==> src/rtl/pipeline_hazard_controller_if.sv <==
`default_nettype none
// ============================================================================
// Module  : pipeline_hazard_controller_if
// Brief   : Hazard/stall control bundle between the pipeline and its controller.
// Rev     : 1.0
// ============================================================================
interface pipeline_hazard_controller_if;
    logic [1:0]  id_rs;
    logic [1:0]  id_rt;
    logic        id_uses_rs;
    logic        id_uses_rt;
    logic        ex_mem_read;
    logic        ex_reg_write;
    logic [1:0]  ex_rd;
    logic        ex_mispredict;
    logic        d_mem_req;
    logic        d_cache_ready;
    logic        i_cache_ready;
    logic        halt_req;
    logic        pc_write;
    logic        if_id_write;
    logic        flush_if_id;
    logic        stall;
    logic        stall_mem;
    logic        bubble;
    logic [1:0]  state;
    logic        mem_timeout;
    logic [15:0] stall_count;
    logic [15:0] bubble_count;

    modport master (
        output id_rs, id_rt, id_uses_rs, id_uses_rt, ex_mem_read, ex_reg_write,
               ex_rd, ex_mispredict, d_mem_req, d_cache_ready, i_cache_ready, halt_req,
        input  pc_write, if_id_write, flush_if_id, stall, stall_mem, bubble,
               state, mem_timeout, stall_count, bubble_count
    );

    modport slave (
        input  id_rs, id_rt, id_uses_rs, id_uses_rt, ex_mem_read, ex_reg_write,
               ex_rd, ex_mispredict, d_mem_req, d_cache_ready, i_cache_ready, halt_req,
        output pc_write, if_id_write, flush_if_id, stall, stall_mem, bubble,
               state, mem_timeout, stall_count, bubble_count
    );
endinterface
`default_nettype wire

==> src/rtl/pipeline_hazard_controller.sv <==
`default_nettype none
// ============================================================================
// Module  : pipeline_hazard_controller
// Brief   : Stall/flush/bubble control for a 5-stage pipeline with D-cache waits.
// Rev     : 1.0
// ============================================================================
module pipeline_hazard_controller #(
    parameter int MEM_TIMEOUT = 255
) (
    input  wire logic                    clk,
    input  wire logic                    reset_n,
    pipeline_hazard_controller_if.slave  hz
);
    typedef enum logic [1:0] {
        S_RUN      = 2'd0,
        S_MEM_WAIT = 2'd1,
        S_FLUSH    = 2'd2,
        S_HALTED   = 2'd3
    } state_t;

    localparam logic [7:0]  c_timeout = 8'(MEM_TIMEOUT);
    localparam logic [7:0]  c_wait_max = 8'hFF;
    localparam logic [15:0] c_cnt_max = 16'hFFFF;

    state_t      r_state;
    state_t      w_state_next;
    logic        r_miss_pend;
    logic        r_halt_pend;
    logic        r_mem_timeout;
    logic [7:0]  r_wait_cnt;
    logic [15:0] r_stall_count;
    logic [15:0] r_bubble_count;

    logic        w_miss;
    logic        w_load_use;
    logic        w_miss_pend_eff;
    logic        w_halt_pend_eff;
    logic [7:0]  w_wait_inc;
    logic        w_pc_write;
    logic        w_if_id_write;
    logic        w_flush_if_id;
    logic        w_stall;
    logic        w_stall_mem;
    logic        w_bubble;

    assign w_miss     = hz.d_mem_req & ~hz.d_cache_ready;
    assign w_load_use = hz.ex_mem_read & hz.ex_reg_write &
                        ((hz.id_uses_rs & (hz.id_rs == hz.ex_rd)) |
                         (hz.id_uses_rt & (hz.id_rt == hz.ex_rd)));

    // A redirect or halt arriving on the very cycle the fill completes still counts.
    assign w_miss_pend_eff = r_miss_pend | hz.ex_mispredict;
    assign w_halt_pend_eff = r_halt_pend | hz.halt_req;
    assign w_wait_inc      = (r_wait_cnt == c_wait_max) ? r_wait_cnt : r_wait_cnt + 8'd1;

    always_comb begin
        w_pc_write    = 1'b1;
        w_if_id_write = 1'b1;
        w_flush_if_id = 1'b0;
        w_stall       = 1'b0;
        w_stall_mem   = 1'b0;
        w_bubble      = 1'b0;
        w_state_next  = r_state;
        case (r_state)
            S_RUN, S_FLUSH: begin
                if (w_miss) begin
                    w_stall_mem   = 1'b1;
                    w_pc_write    = 1'b0;
                    w_if_id_write = 1'b0;
                end else if ((r_state == S_RUN) && hz.ex_mispredict) begin
                    w_bubble      = 1'b1;
                    w_flush_if_id = 1'b1;
                end else if (((r_state == S_RUN) && w_load_use) || !hz.i_cache_ready) begin
                    // In FLUSH the EX slot holds a squashed instruction, so no load-use.
                    w_stall       = 1'b1;
                    w_pc_write    = 1'b0;
                    w_if_id_write = 1'b0;
                end
                if (hz.halt_req)
                    w_state_next = S_HALTED;
                else if (w_miss)
                    w_state_next = S_MEM_WAIT;
                else if (w_bubble)
                    w_state_next = S_FLUSH;
                else
                    w_state_next = S_RUN;
            end
            S_MEM_WAIT: begin
                if (!hz.d_cache_ready) begin
                    w_stall_mem   = 1'b1;
                    w_pc_write    = 1'b0;
                    w_if_id_write = 1'b0;
                end else begin
                    if (w_miss_pend_eff) begin
                        w_bubble      = 1'b1;
                        w_flush_if_id = 1'b1;
                    end
                    if (w_halt_pend_eff)
                        w_state_next = S_HALTED;
                    else if (w_miss_pend_eff)
                        w_state_next = S_FLUSH;
                    else
                        w_state_next = S_RUN;
                end
            end
            default: begin
                w_stall       = 1'b1;
                w_pc_write    = 1'b0;
                w_if_id_write = 1'b0;
            end
        endcase
        if (!reset_n) begin
            w_pc_write    = 1'b0;
            w_if_id_write = 1'b0;
            w_flush_if_id = 1'b0;
            w_stall       = 1'b0;
            w_stall_mem   = 1'b0;
            w_bubble      = 1'b0;
        end
    end

    always_ff @(posedge clk or negedge reset_n) begin
        if (!reset_n) begin
            r_state        <= S_RUN;
            r_miss_pend    <= 1'b0;
            r_halt_pend    <= 1'b0;
            r_mem_timeout  <= 1'b0;
            r_wait_cnt     <= 8'd0;
            r_stall_count  <= 16'd0;
            r_bubble_count <= 16'd0;
        end else begin
            r_state <= w_state_next;
            if (r_state == S_MEM_WAIT) begin
                if (hz.d_cache_ready) begin
                    r_miss_pend <= 1'b0;
                    r_halt_pend <= 1'b0;
                end else begin
                    if (hz.ex_mispredict)
                        r_miss_pend <= 1'b1;
                    if (hz.halt_req)
                        r_halt_pend <= 1'b1;
                end
                r_wait_cnt <= w_wait_inc;
                if (w_wait_inc == c_timeout)
                    r_mem_timeout <= 1'b1;
            end else begin
                r_wait_cnt <= 8'd0;
                if (w_miss && hz.ex_mispredict && (r_state != S_HALTED))
                    r_miss_pend <= 1'b1;
            end
            if (!w_pc_write && (r_stall_count != c_cnt_max))
                r_stall_count <= r_stall_count + 16'd1;
            if (w_bubble && (r_bubble_count != c_cnt_max))
                r_bubble_count <= r_bubble_count + 16'd1;
        end
    end

    assign hz.pc_write     = w_pc_write;
    assign hz.if_id_write  = w_if_id_write;
    assign hz.flush_if_id  = w_flush_if_id;
    assign hz.stall        = w_stall;
    assign hz.stall_mem    = w_stall_mem;
    assign hz.bubble       = w_bubble;
    assign hz.state        = r_state;
    assign hz.mem_timeout  = r_mem_timeout;
    assign hz.stall_count  = r_stall_count;
    assign hz.bubble_count = r_bubble_count;
endmodule
`default_nettype wire
==> src/flat_wrapper.sv <==
// flat-port wrapper written by rule: the top's interface ports become plain ports
module pipeline_hazard_controller_flat 
#(
    parameter int MEM_TIMEOUT = 255
)
  (clk, reset_n, hz_id_rs, hz_id_rt, hz_id_uses_rs, hz_id_uses_rt, hz_ex_mem_read, hz_ex_reg_write, hz_ex_rd, hz_ex_mispredict, hz_d_mem_req, hz_d_cache_ready, hz_i_cache_ready, hz_halt_req, hz_pc_write, hz_if_id_write, hz_flush_if_id, hz_stall, hz_stall_mem, hz_bubble, hz_state, hz_mem_timeout, hz_stall_count, hz_bubble_count);
  pipeline_hazard_controller_if hz_i ();
  input  wire logic clk;
  input  wire logic reset_n;
  input wire logic [$bits(hz_i.id_rs)-1:0] hz_id_rs;
  input wire logic [$bits(hz_i.id_rt)-1:0] hz_id_rt;
  input wire logic [$bits(hz_i.id_uses_rs)-1:0] hz_id_uses_rs;
  input wire logic [$bits(hz_i.id_uses_rt)-1:0] hz_id_uses_rt;
  input wire logic [$bits(hz_i.ex_mem_read)-1:0] hz_ex_mem_read;
  input wire logic [$bits(hz_i.ex_reg_write)-1:0] hz_ex_reg_write;
  input wire logic [$bits(hz_i.ex_rd)-1:0] hz_ex_rd;
  input wire logic [$bits(hz_i.ex_mispredict)-1:0] hz_ex_mispredict;
  input wire logic [$bits(hz_i.d_mem_req)-1:0] hz_d_mem_req;
  input wire logic [$bits(hz_i.d_cache_ready)-1:0] hz_d_cache_ready;
  input wire logic [$bits(hz_i.i_cache_ready)-1:0] hz_i_cache_ready;
  input wire logic [$bits(hz_i.halt_req)-1:0] hz_halt_req;
  output wire logic [$bits(hz_i.pc_write)-1:0] hz_pc_write;
  output wire logic [$bits(hz_i.if_id_write)-1:0] hz_if_id_write;
  output wire logic [$bits(hz_i.flush_if_id)-1:0] hz_flush_if_id;
  output wire logic [$bits(hz_i.stall)-1:0] hz_stall;
  output wire logic [$bits(hz_i.stall_mem)-1:0] hz_stall_mem;
  output wire logic [$bits(hz_i.bubble)-1:0] hz_bubble;
  output wire logic [$bits(hz_i.state)-1:0] hz_state;
  output wire logic [$bits(hz_i.mem_timeout)-1:0] hz_mem_timeout;
  output wire logic [$bits(hz_i.stall_count)-1:0] hz_stall_count;
  output wire logic [$bits(hz_i.bubble_count)-1:0] hz_bubble_count;
  assign hz_i.id_rs = hz_id_rs;
  assign hz_i.id_rt = hz_id_rt;
  assign hz_i.id_uses_rs = hz_id_uses_rs;
  assign hz_i.id_uses_rt = hz_id_uses_rt;
  assign hz_i.ex_mem_read = hz_ex_mem_read;
  assign hz_i.ex_reg_write = hz_ex_reg_write;
  assign hz_i.ex_rd = hz_ex_rd;
  assign hz_i.ex_mispredict = hz_ex_mispredict;
  assign hz_i.d_mem_req = hz_d_mem_req;
  assign hz_i.d_cache_ready = hz_d_cache_ready;
  assign hz_i.i_cache_ready = hz_i_cache_ready;
  assign hz_i.halt_req = hz_halt_req;
  assign hz_pc_write = hz_i.pc_write;
  assign hz_if_id_write = hz_i.if_id_write;
  assign hz_flush_if_id = hz_i.flush_if_id;
  assign hz_stall = hz_i.stall;
  assign hz_stall_mem = hz_i.stall_mem;
  assign hz_bubble = hz_i.bubble;
  assign hz_state = hz_i.state;
  assign hz_mem_timeout = hz_i.mem_timeout;
  assign hz_stall_count = hz_i.stall_count;
  assign hz_bubble_count = hz_i.bubble_count;
  pipeline_hazard_controller #(.MEM_TIMEOUT(MEM_TIMEOUT)) u_core (.clk(clk), .reset_n(reset_n), .hz(hz_i));
endmodule
==> config.mk <==
export PLATFORM = ihp-sg13g2
export DESIGN_NAME = pipeline_hazard_controller_flat
export DESIGN_NICKNAME = d
export VERILOG_FILES = /design/src/rtl/pipeline_hazard_controller_if.sv /design/src/rtl/pipeline_hazard_controller.sv /design/src/flat_wrapper.sv
export SDC_FILE = /design/constraint.sdc
export NUM_CORES = 1
export LEC_CHECK = 0
export BUFFER_PORTS_ARGS = -buffer_cell sg13g2_buf_4
export CORE_ASPECT_RATIO = 2
export CORE_MARGIN = 17
export CORE_UTILIZATION = 30
export CTS_CLUSTER_DIAMETER = 200
export DETAILED_ROUTE_END_ITERATION = 16
export GPL_TIMING_DRIVEN = 0
export HOLD_SLACK_MARGIN = 0.12
export SYNTH_ARGS = -nofsm -noshare
export SYNTH_HDL_FRONTEND = slang
export SYNTH_SLANG_ARGS = --single-unit
==> constraint.sdc <==
create_clock -name clk -period 1.4 [get_ports clk]
set_input_delay 0.28 -clock clk [delete_from_list [all_inputs] [get_ports clk]]
set_output_delay 0.28 -clock clk [all_outputs]
set_load 0.02 [all_outputs]
==> flow_summary.json, run 1 <==
{
  "cts_tree": "built",
  "arrival_ns": 1.17,
  "crit_path_max_incr_delay_ns": 0.16,
  "yosysTopAreaCellShare_pct": 54.2,
  "initial_core_util_pct": 30.7,
  "multi_input_area_um2": 1850,
  "rsz0062_at_grt": "yes",
  "fin_crit_ns": 1.45,
  "ys.flop_type": "dfrbpq_1",
  "max-cap-violations": 0,
  "syn_area_per_cell_um2": 17.7,
  "hold_violations": 0,
  "grt_overflow_total": 0,
  "area_growth_pct": 40.2,
  "synthTopCellsByArea": "dfrbpq_1, xnor2_1, a21oi_1",
  "grt_use_total_pct": 5.32,
  "fin_util_pct": 43.0,
  "internal_power_mw": 2.69,
  "postCtsHoldBufs": 0,
  "ioPinCount": 58,
  "grt_pass1_wl_um": 13200,
  "drt_pass1_iterations": 4,
  "design.die.area_um2": 23100,
  "finClkSkew_ns": 0.00340,
  "final_antenna_net_count": 0,
  "wl_per_cell_um": 25.3,
  "crit_type": "in2out",
  "drive_above_1_share_pct": 30.4,
  "status": "complete, but fails checks",
  "grt_antenna_before_repair": 0,
  "wirelength_um": 8640,
  "r2r-end": "u_core.hz.bubble_count[2]$_DFFE_PN0P_",
  "path_max_fanout": 3,
  "synth_warnings": 1,
  "path_clk_slew_ns": 0.03,
  "leakagePower_nw": 507,
  "core-area_um2": 13300,
  "seqPwrFrac_pct": 61.1,
  "pwr-share-clk_pct": 25.2,
  "placed_cells": 299,
  "slew_viol_final": 0,
  "setup_ws_ns": -0.0456,
  "hold_path_end": "u_core.hz.mem_timeout$_DFFE_PN0P_",
  "crit_top_cell": "buf_8",
  "reg2reg_depth": 10,
  "dieHeight_um": 199,
  "insertion_delay_ns": 0.17,
  "seq_area_um2": 2210,
  "synth.distinct_cells": 29,
  "power_frac_comb_pct": 13.7,
  "grt_pass1_vias": 1990,
  "crit_path_end_kind": "output port",
  "fin_crit_sh_pct": 103,
  "cts.sink_count": 45,
  "clockBufferDepth": 2,
  "synth_fp_nets": 247,
  "netlist_area_um2": 4070,
  "synth_seq_area_share_pct": 54.2,
  "switching_share_pct": 19.4,
  "max-vdd-ir-drop_mv": 6.73,
  "setup-violations-final": 2,
  "r2r-start": "u_core.hz.state[0]$_DFFE_PN0P_",
  "nFillCells": 826,
  "ys_ff_latch": 45,
  "fanout_violations": 0,
  "max_slew_margin_pct": 89.8,
  "hold_path.class": "reg2reg",
  "setup-tns-final_ns": -0.0722,
  "tightest_slew_ns": 0.257,
  "synth_cells": 230,
  "drt_iter0_drc": 100,
  "nNetsFinal": 354,
  "die_x_um": 116,
  "hold_depth": 1,
  "crit_required_ns": 1.12,
  "clock.fmax_ghz": 0.692,
  "power_density_nw_per_um2": 585,
  "antennaDiodeCount": 0,
  "layout.cells.non_filler": 342,
  "place.gp.congestion": 0.512,
  "vias": 1918,
  "numCtsBuffers": 9,
  "drc": 0,
  "hp-start": "u_core.hz.mem_timeout$_DFFE_PN0P_",
  "violations": "setup timing",
  "viasPerCell": 5.61,
  "cp_slowest_cell": "nor4_2",
  "r2r_setup_slack_ns": 0.04,
  "hpwl_um": 6470,
  "htreeDepth": 3,
  "whs_ns": 0.288,
  "grt_max_degree": 9,
  "portBuffers": 57,
  "cp-start-kind": "primary input",
  "p_sw_uw": 648,
  "taps": 0,
  "worstPathCellList": "buf_4 -> nand2_1 -> nor4_2 -> a221oi_1 -> buf_2 -> a21oi_2 -> buf_8 -> inv_8 -> buf_8 -> buf_8",
  "rows": 43,
  "yosys.area.top_type": "dfrbpq_1",
  "cts-root-buf": "buf_8"
}
[metal layers]
| metal | GRT usage [%] | wire length, um | up-vias |
|---|---|---|---|
| Metal3 | 7.15 | 3270 | 21 |
| Metal1 | - | - | 1052 |
| Metal4 | 0.104 | 166 | 0 |
| Metal2 | 15.2 | 5200 | 845 |
| Metal5 | 0 | 0 | - |
[Yosys cell counts (2+ instances only)]
master	n
or2_1	2
nand4_1	10
xor2_1	9
a21o_1	3
nand2b_1	7
and2_1	6
and4_1	2
inv_1	9
o21ai_1	2
nand2_1	19
nor2_1	19
nor4_1	6
nand2_2	2
xnor2_1	21
nand3_1	17
a21oi_1	21
nor2b_1	5
mux2_1	4
nor3_1	10
dfrbpq_1	45
buf_1	3
[worst max-delay path by stage]
| stage | startpoint | end | slack, ns | cells past startpoint |
|---|---|---|---|---|
| floorplan | hz_id_rs[0] | hz_pc_write | 0.005 | 7 |
| global placement | reset_n | hz_pc_write | -0.64 | 8 |
| detailed placement | reset_n | hz_pc_write | -1.21 | 12 |
| CTS | u_core.hz.state[1]$_DFFE_PN0P_ | hz_pc_write | -0.19 | 10 |
| global route | u_core.hz.state[0]$_DFFE_PN0P_ | hz_stall | -0.15 | 9 |
| finish | hz_ex_reg_write | hz_pc_write | -0.05 | 10 |
[registers in the layout (all words and copies together), names as in the netlist]
name,flops
u_core.r_halt_pend,1
u_core.hz.bubble_count,16
u_core.r_miss_pend,1
u_core.hz.mem_timeout,1
u_core.r_wait_cnt,8
u_core.hz.state,2
u_core.hz.stall_count,16
[power by group through the flow]
stage / sequential [mW] / combinational (mW) / clock, mW
floorplan: 2.10 / 0.137 / 0
global placement: 2.04 / 0.424 / 0
detailed placement: 2.05 / 0.445 / 0
CTS: 2.04 / 0.455 / 0.872
global route: 2.06 / 0.493 / 0.920
finish: 2.04 / 0.458 / 0.839
[cell families after synthesis]
group / after synthesis / synth area share [%]
flip-flops: 45 / 54.2
AO/OA/AOI/OAI: 28 / 6.69
AND/OR/NAND/NOR: 109 / 24.3
multiplexers: 4 / 1.78
buffers and inverters: 14 / 2.32
XOR/XNOR: 30 / 10.7
[placed cells by master, fill, tap and decap left out, types with 3 or more instances in the layout]
| cell | count |
|---|---|
| buf_8 | 13 |
| nand4_1 | 10 |
| a21oi_1 | 20 |
| buf_1 | 31 |
| xnor2_1 | 21 |
| nor2b_1 | 5 |
| dfrbpq_1 | 43 |
| nand2b_1 | 7 |
| nor4_1 | 3 |
| a21o_1 | 3 |
| buf_4 | 60 |
| nand3_1 | 17 |
| nor3_2 | 3 |
| and2_1 | 6 |
| mux2_1 | 4 |
| nor3_1 | 7 |
| xor2_1 | 9 |
| buf_2 | 8 |
| nor2_2 | 5 |
| nand2_2 | 3 |
| nor4_2 | 4 |
| nand2_1 | 18 |
| nor2_1 | 14 |
| inv_1 | 11 |
[metrics by stage]
| step | setup slack, ns | total power, mW | cell area, um2 |
|---|---|---|---|
| floorplan | 0.00519 | 2.23 | 4080 |
| global placement | -0.643 | 2.46 | 4900 |
| detailed placement | -1.21 | 2.49 | 4990 |
| CTS | -0.185 | 3.36 | 5550 |
| global route | -0.151 | 3.47 | 5700 |
| finish | -0.0456 | 3.34 | 5700 |
[what timing repair did]
| item | in CTS | in global routing |
|---|---|---|
| setup buffers | 29 | 11 |
| setup endpoints to repair | 38 | 29 |
| pin swaps | 11 | 14 |
| gates resized for setup | 25 | 19 |
[area by class of cell]
class / count / area share [%]
clock buffers: 13 / 4.23
plain buffers: 5 / 1.34
multi-input cells: 171 / 32.5
inverters: 9 / 1.08
repair buffers: 96 / 21.9
clock inverters: 3 / 0.286
flip-flops and latches: 45 / 38.7
[worst max-delay path, delay by kind of cell]
| kind | cells | cell delay (ns) |
|---|---|---|
| AO/OA/AOI/OAI | 2 | 0.19 |
| buffers and inverters | 6 | 0.44 |
| AND/OR/NAND/NOR | 2 | 0.25 |
(Power assumes the default switching activity.)
==> run 2: changes to the inputs <==
==> constraint.sdc (replaced) <==
create_clock -name clk -period 1.54 [get_ports clk]
set_input_delay 0.308 -clock clk [delete_from_list [all_inputs] [get_ports clk]]
set_output_delay 0.308 -clock clk [all_outputs]
set_load 0.02 [all_outputs]
==> run 2 against run 1 <==
Effect of this change:
- critical path type unchanged
- critical endpoint unchanged
- sequential cell count stayed put
- utilization is 1.5 points lower
- non-clock buffer count is 10 lower
- setup slack better by 0.038 ns
- routed wire length is 0.66% lower
- the run still ends with setup timing unresolved
- register-to-register slack better by 0.07 ns
==> flow_summary.json, run 2 (synthesis results as in run 1) <==
{
  "crit_required_ns": 1.23,
  "htreeDepth": 3,
  "hold_path.class": "reg2reg",
  "nNetsFinal": 344,
  "core-area_um2": 13300,
  "drt_iter0_drc": 106,
  "grt_pass1_wl_um": 13700,
  "hold_path_end": "u_core.hz.mem_timeout$_DFFE_PN0P_",
  "dieHeight_um": 199,
  "layout_commonest_cell": "buf_4",
  "crit_top_cell": "buf_8",
  "grt_pass1_vias": 2056,
  "worstPathCellList": "buf_4 -> xor2_1 -> nor4_2 -> a221oi_1 -> buf_1 -> a21oi_2 -> buf_8 -> inv_8 -> buf_8 -> buf_16",
  "arrival_ns": 1.24,
  "wl_metal2_um": 5300,
  "area_growth_pct": 35.3,
  "drive_above_1_share_pct": 29.0,
  "leakagePower_nw": 518,
  "max-cap-violations": 0,
  "dr_wl_metal3_um": 3190,
  "wl_metal4_um": 97,
  "slew_viol_final": 0,
  "wl_per_cell_um": 26.2,
  "hpwl_um": 6600,
  "tightest_slew_ns": 0.251,
  "status": "complete, but fails checks",
  "grt_overflow_total": 0,
  "cts-root-buf": "buf_8",
  "fin_crit_ns": 1.55,
  "numCtsBuffers": 9,
  "final_antenna_net_count": 0,
  "max-vdd-ir-drop_mv": 4.41,
  "max_slew_margin_pct": 90.0,
  "violations": "setup timing",
  "cp_slowest_cell": "nor4_2",
  "drc": 0,
  "cp_top_family": "buffers and inverters",
  "place.gp.congestion": 0.502,
  "grt_use_total_pct": 5.52,
  "final_cell_mix": "buf_4, dfrbpq_1, buf_1, xnor2_1, a21oi_1",
  "cp.buffers_inverters": 6,
  "rsz0062_at_grt": "yes",
  "postPlaceCellArea_um2": 4990,
  "wirelength_um": 8590,
  "hold_violations": 0,
  "fin_util_pct": 41.5,
  "cp-start-kind": "primary input",
  "clockBufferDepth": 2,
  "grt_max_degree": 9,
  "insertion_delay_ns": 0.18,
  "die_x_um": 116,
  "design.die.area_um2": 23100,
  "crit_path_end_kind": "output port",
  "vias": 1908,
  "setup-tns-final_ns": -0.00712,
  "viasPerCell": 5.82,
  "r2r_setup_slack_ns": 0.11,
  "path_max_fanout": 3,
  "postCtsHoldBufs": 0,
  "finClkSkew_ns": 0.00327,
  "portBuffers": 57,
  "clock.fmax_ghz": 0.646,
  "hp-start": "u_core.hz.mem_timeout$_DFFE_PN0P_",
  "taps": 0,
  "ioPinCount": 58,
  "path_clk_slew_ns": 0.03,
  "antennaDiodeCount": 0,
  "hold_depth": 1,
  "r2r-start": "u_core.hz.state[0]$_DFFE_PN0P_",
  "fin_crit_sh_pct": 100,
  "cts.sink_count": 45,
  "setup-violations-final": 1,
  "rows": 43,
  "setup_ws_ns": -0.00712,
  "cts_tree": "built",
  "design_area_um2": 5500,
  "fanout_violations": 0,
  "reg2reg_depth": 9,
  "grt_antenna_before_repair": 0,
  "r2r-end": "u_core.hz.stall_count[10]$_DFFE_PN0P_",
  "drt_pass1_iterations": 4,
  "initial_core_util_pct": 30.7,
  "crit_path_max_incr_delay_ns": 0.15,
  "power_density_nw_per_um2": 544,
  "crit_type": "in2out"
}
==> run 2: power by group <==
| group | internal (mW) | switching, mW |
|---|---|---|
| Combinational | 0.219 | 0.190 |
| Clock | 0.435 | 0.303 |
| Sequential | 1.75 | 0.0940 |
| Total | 2.41 | 0.586 |
==> run 2: per-layer routing <==
layer	track usage, %	share of wire, %	vias to the layer above
Metal5	0	0	-
Metal4	0.0417	1.1	0
Metal3	6.99	37	21
Metal2	16.4	62	856
Metal1	-	-	1031
==> run 2: area by class of cell <==
class,count,area [um2]
Fill cell,831,7760
Sequential cell,45,2210
Multi-Input combinational cell,171,1830
Timing Repair Buffer,86,1100
Clock buffer,9,212
Buffer,5,76.2
Inverter,9,61.7
Clock inverter,3,16.3
==> run 2: worst max-delay path by stage <==
stage	from	end	slack, ns	cells after the start
CTS	u_core.hz.state[1]$_DFFE_PN0P_	hz_pc_write	-0.09	10
global placement	reset_n	hz_pc_write	-0.54	8
finish	hz_id_rs[0]	hz_pc_write	-0.007	10
global route	u_core.hz.state[0]$_DFFE_PN0P_	hz_pc_write	-0.09	9
detailed placement	reset_n	hz_pc_write	-0.77	11
floorplan	hz_id_rs[0]	hz_pc_write	0.09	7
==> run 2: what timing repair did <==
action                     CTS  global route
resized for setup           27             8
gates cloned                 0             0
setup endpoints to repair   27            18
hold endpoints to repair     0             0
pin swaps                   10             8
setup buffers               22             6
==> run 2: per-stage QoR <==
step,std cells,hold slack [ns],worst slack (ns),power (mW)
2_1_floorplan,230,0.272,0.0892,2.03
3_3_place_gp,287,0.276,-0.539,2.24
3_5_place_dp,300,0.281,-0.773,2.27
4_1_cts,329,0.288,-0.0901,3.02
5_1_grt,328,0.306,-0.0904,3.10
6_report,328,0.287,-0.00712,2.99
==> run 3: changes to the inputs <==
--- a/config.mk
+++ b/config.mk
@@ -5,12 +5,14 @@
 export SDC_FILE = /design/constraint.sdc
 export NUM_CORES = 1
 export LEC_CHECK = 0
+export ABC_AREA = 1
 export BUFFER_PORTS_ARGS = -buffer_cell sg13g2_buf_4
 export CORE_ASPECT_RATIO = 2
 export CORE_MARGIN = 17
 export CORE_UTILIZATION = 30
 export CTS_CLUSTER_DIAMETER = 200
 export DETAILED_ROUTE_END_ITERATION = 16
+export GPL_ROUTABILITY_DRIVEN = 0
 export GPL_TIMING_DRIVEN = 0
 export HOLD_SLACK_MARGIN = 0.12
 export SYNTH_ARGS = -nofsm -noshare
==> run 3 against run 2 <==
Effect of this change:
- die area up 11%
- largest cell class is now multi-input combinational cells
- setup slack worse by 0.12 ns
- utilization up 3.9 points
- critical path type is now reg2reg
- the run still ends with setup timing unresolved
- clock-buffer cell count up 4
- final cell count up 51%
==> flow_summary.json, run 3 <==
{
  "status": "complete, but fails checks",
  "violations": "setup timing",
  "r2r-end": "u_core.hz.stall_count[9]$_DFFE_PN0P_",
  "crit_path_end_kind": "register",
  "arrival_ns": 1.73,
  "hp-start": "u_core.hz.mem_timeout$_DFFE_PN0P_",
  "vias": 2605,
  "fanout_violations": 0,
  "yosys.area.top_type": "dfrbpq_1",
  "postPlaceCellArea_um2": 5640,
  "grt_overflow_total": 0,
  "grt_pass1_vias": 2657,
  "power_frac_comb_pct": 30.2,
  "yosys.area_share.simple_pct": 33.4,
  "pwr-share-clk_pct": 20.0,
  "synth_comb_area_leader": "simple AND/OR/NAND/NOR gates",
  "synth_fp_nets": 337,
  "hold_violations": 0,
  "netlist_area_um2": 4640,
  "whs_ns": 0.284,
  "viasPerCell": 5.25,
  "antennaDiodeCount": 0,
  "r2r-start": "u_core.hz.stall_count[1]$_DFFE_PN0P_",
  "clockBufferDepth": 2,
  "r2r_setup_slack_ns": -0.13,
  "crit_type": "reg2reg",
  "yosysTopAreaCellShare_pct": 47.5,
  "synth_warnings": 1,
  "cts.sink_count": 45,
  "grt_max_degree": 9,
  "max-cap-violations": 0,
  "ys.flop_type": "dfrbpq_1",
  "worstPathCellList": "nand2_2 -> nor3_2 -> nand4_1 -> nor3_2 -> nand3_1 -> nor3_2 -> nand3_1 -> buf_2 -> nand2_2 -> buf_8 -> buf_16 -> nand2_2 -> nand2_2",
  "grt_antenna_before_repair": 0,
  "design.die.area_um2": 25600,
  "synth_seq_area_share_pct": 47.5,
  "die_x_um": 122,
  "synth_cells": 320,
  "cts_tree": "built",
  "syn_area_per_cell_um2": 14.5,
  "drt_iter0_drc": 187,
  "path_max_fanout": 8,
  "wirelength_um": 11000,
  "internal_power_mw": 2.90,
  "slew_viol_final": 0,
  "insertion_delay_ns": 0.17,
  "ioPinCount": 58,
  "setup-violations-final": 28,
  "seqPwrFrac_pct": 49.8,
  "setup_ws_ns": -0.131,
  "synth_commonest_cells": "nand2_1, dfrbpq_1, inv_1, nand3_1, nand2_2",
  "reg2reg_depth": 13,
  "finClkSkew_ns": 0.00355,
  "grt_pass1_wl_um": 17600,
  "dieHeight_um": 210,
  "critical_path_depth": 13,
  "wl_per_cell_um": 22.1,
  "crit_path_max_incr_delay_ns": 0.20,
  "ys_ff_latch": 45,
  "max-vdd-ir-drop_mv": 5.74,
  "crit_required_ns": 1.60,
  "synthXorXnorAreaFrac_pct": 6.25,
  "taps": 0,
  "dp_slack_ns": -0.695,
  "drive_above_1_share_pct": 34.1,
  "synthTopCellsByArea": "dfrbpq_1, nand2_1, nand3_1",
  "power_density_nw_per_um2": 569,
  "grt_use_total_pct": 6.18,
  "leakagePower_nw": 567,
  "synth.distinct_cells": 21,
  "yosysMostFrequentCell": "nand2_1",
  "hpwl_um": 7350,
  "hold_path_end": "u_core.hz.mem_timeout$_DFFE_PN0P_",
  "hold_depth": 1,
  "cp_slowest_cell": "nand4_1",
  "nNetsFinal": 508,
  "cp-start-kind": "register",
  "finalPower_mw": 3.92,
  "fin_util_pct": 45.4,
  "clock.fmax_ghz": 0.598,
  "crit_top_cell": "nand2_2",
  "synth_compound_area_share_pct": 5.66,
  "final_cell_mix": "buf_1, buf_4, nand2_2, inv_1, nand3_1",
  "critPathLaunch": "u_core.hz.stall_count[1]$_DFFE_PN0P_",
  "p_sw_mw": 1.02,
  "layout_commonest_cell": "buf_1",
  "fin_crit_ns": 1.67,
  "switching_share_pct": 26.1,
  "cp.buffers_inverters": 3,
  "max_slew_margin_pct": 90.0,
  "cts-root-buf": "buf_8",
  "rows": 46,
  "final_antenna_net_count": 0,
  "initial_core_util_pct": 30.6,
  "htreeDepth": 3,
  "hold_path.class": "reg2reg",
  "drc": 0,
  "synth_mux_area_share_pct": 0,
  "core-area_um2": 15200,
  "numCtsBuffers": 9,
  "area_growth_pct": 48.6,
  "drt_pass1_iterations": 4,
  "rsz0062_at_grt": "yes",
  "postCtsHoldBufs": 0,
  "path_clk_slew_ns": 0.03,
  "design_area_um2": 6900,
  "fin_crit_sh_pct": 109,
  "tightest_slew_ns": 0.250,
  "portBuffers": 57,
  "cp_top_family": "simple AND/OR/NAND/NOR gates"
}
==> run 3: worst max-delay path by stage <==
stage / endpoint / slack (ns)
after floorplan: u_core.hz.stall_count[4]$_DFFE_PN0P_ / -0.17
after global placement: u_core.hz.stall_count[6]$_DFFE_PN0P_ / -0.41
after detailed placement: u_core.hz.stall_count[11]$_DFFE_PN0P_ / -0.70
after CTS: u_core.hz.stall_count[8]$_DFFE_PN0P_ / -0.006
after global routing: u_core.hz.stall_count[3]$_DFFE_PN0P_ / -0.21
final: u_core.hz.stall_count[9]$_DFFE_PN0P_ / -0.13
==> run 3: cell families after synthesis <==
family	count (synthesis)
XOR/XNOR	20
AND/OR/NAND/NOR	174
buffers and inverters	52
flip-flops	45
AO/OA/AOI/OAI	29
==> run 3: per-layer routing <==
layer   global-route usage [%]  share of wire [%]  vias up  wire length, um
Metal1                       -                  -     1410                -
Metal2                    17.3                 61     1155             6640
Metal3                    7.94                 37       40             4060
Metal4                   0.314                2.4        0              267
Metal5                       0                  0        -                0
==> run 3: area by class of cell <==
class                   instances  area, um2
multi-input cells             223       2240
clock buffers                  13        241
flip-flops and latches         45       2220
repair buffers                162       1830
inverters                      43        250
clock inverters                 3       16.3
fillers                       924       8290
plain buffers                   7        102
==> run 3: worst register-to-register path: stages, from the launching register on <==
cell	delay [ns]
dfrbpq_2	0.19
nand2_2	0.06
nor3_2	0.13
nand4_1	0.20
nor3_2	0.17
nand3_1	0.14
nor3_2	0.11
nand3_1	0.15
buf_2	0.12
nand2_2	0.05
buf_8	0.09
buf_16	0.08
nand2_2	0.04
nand2_2	0.04
==> run 3: metrics by stage <==
stage                     std cells   TNS, ns
after global routing            496     -5.43
after detailed placement        392    -17.51
final                           496     -1.94
after global placement          377    -11.06
after CTS                       500  -0.00585
after floorplan                 320     -3.51
==> run 3: what timing repair did <==
item / in CTS / in global routing
setup endpoints to repair: 37 / 36
setup buffers: 106 / 12
pin swaps: 30 / 25
gates cloned: 0 / 0
gates resized for setup: 43 / 32
==> run 3: power groups by stage <==
stage	Combinational, mW	Clock (mW)	Sequential (mW)
after floorplan	0.442	0	2.04
after global placement	0.827	0	2.00
after detailed placement	0.863	0	2.00
after CTS	1.14	0.805	1.95
after global routing	1.31	0.849	1.97
final	1.19	0.784	1.95
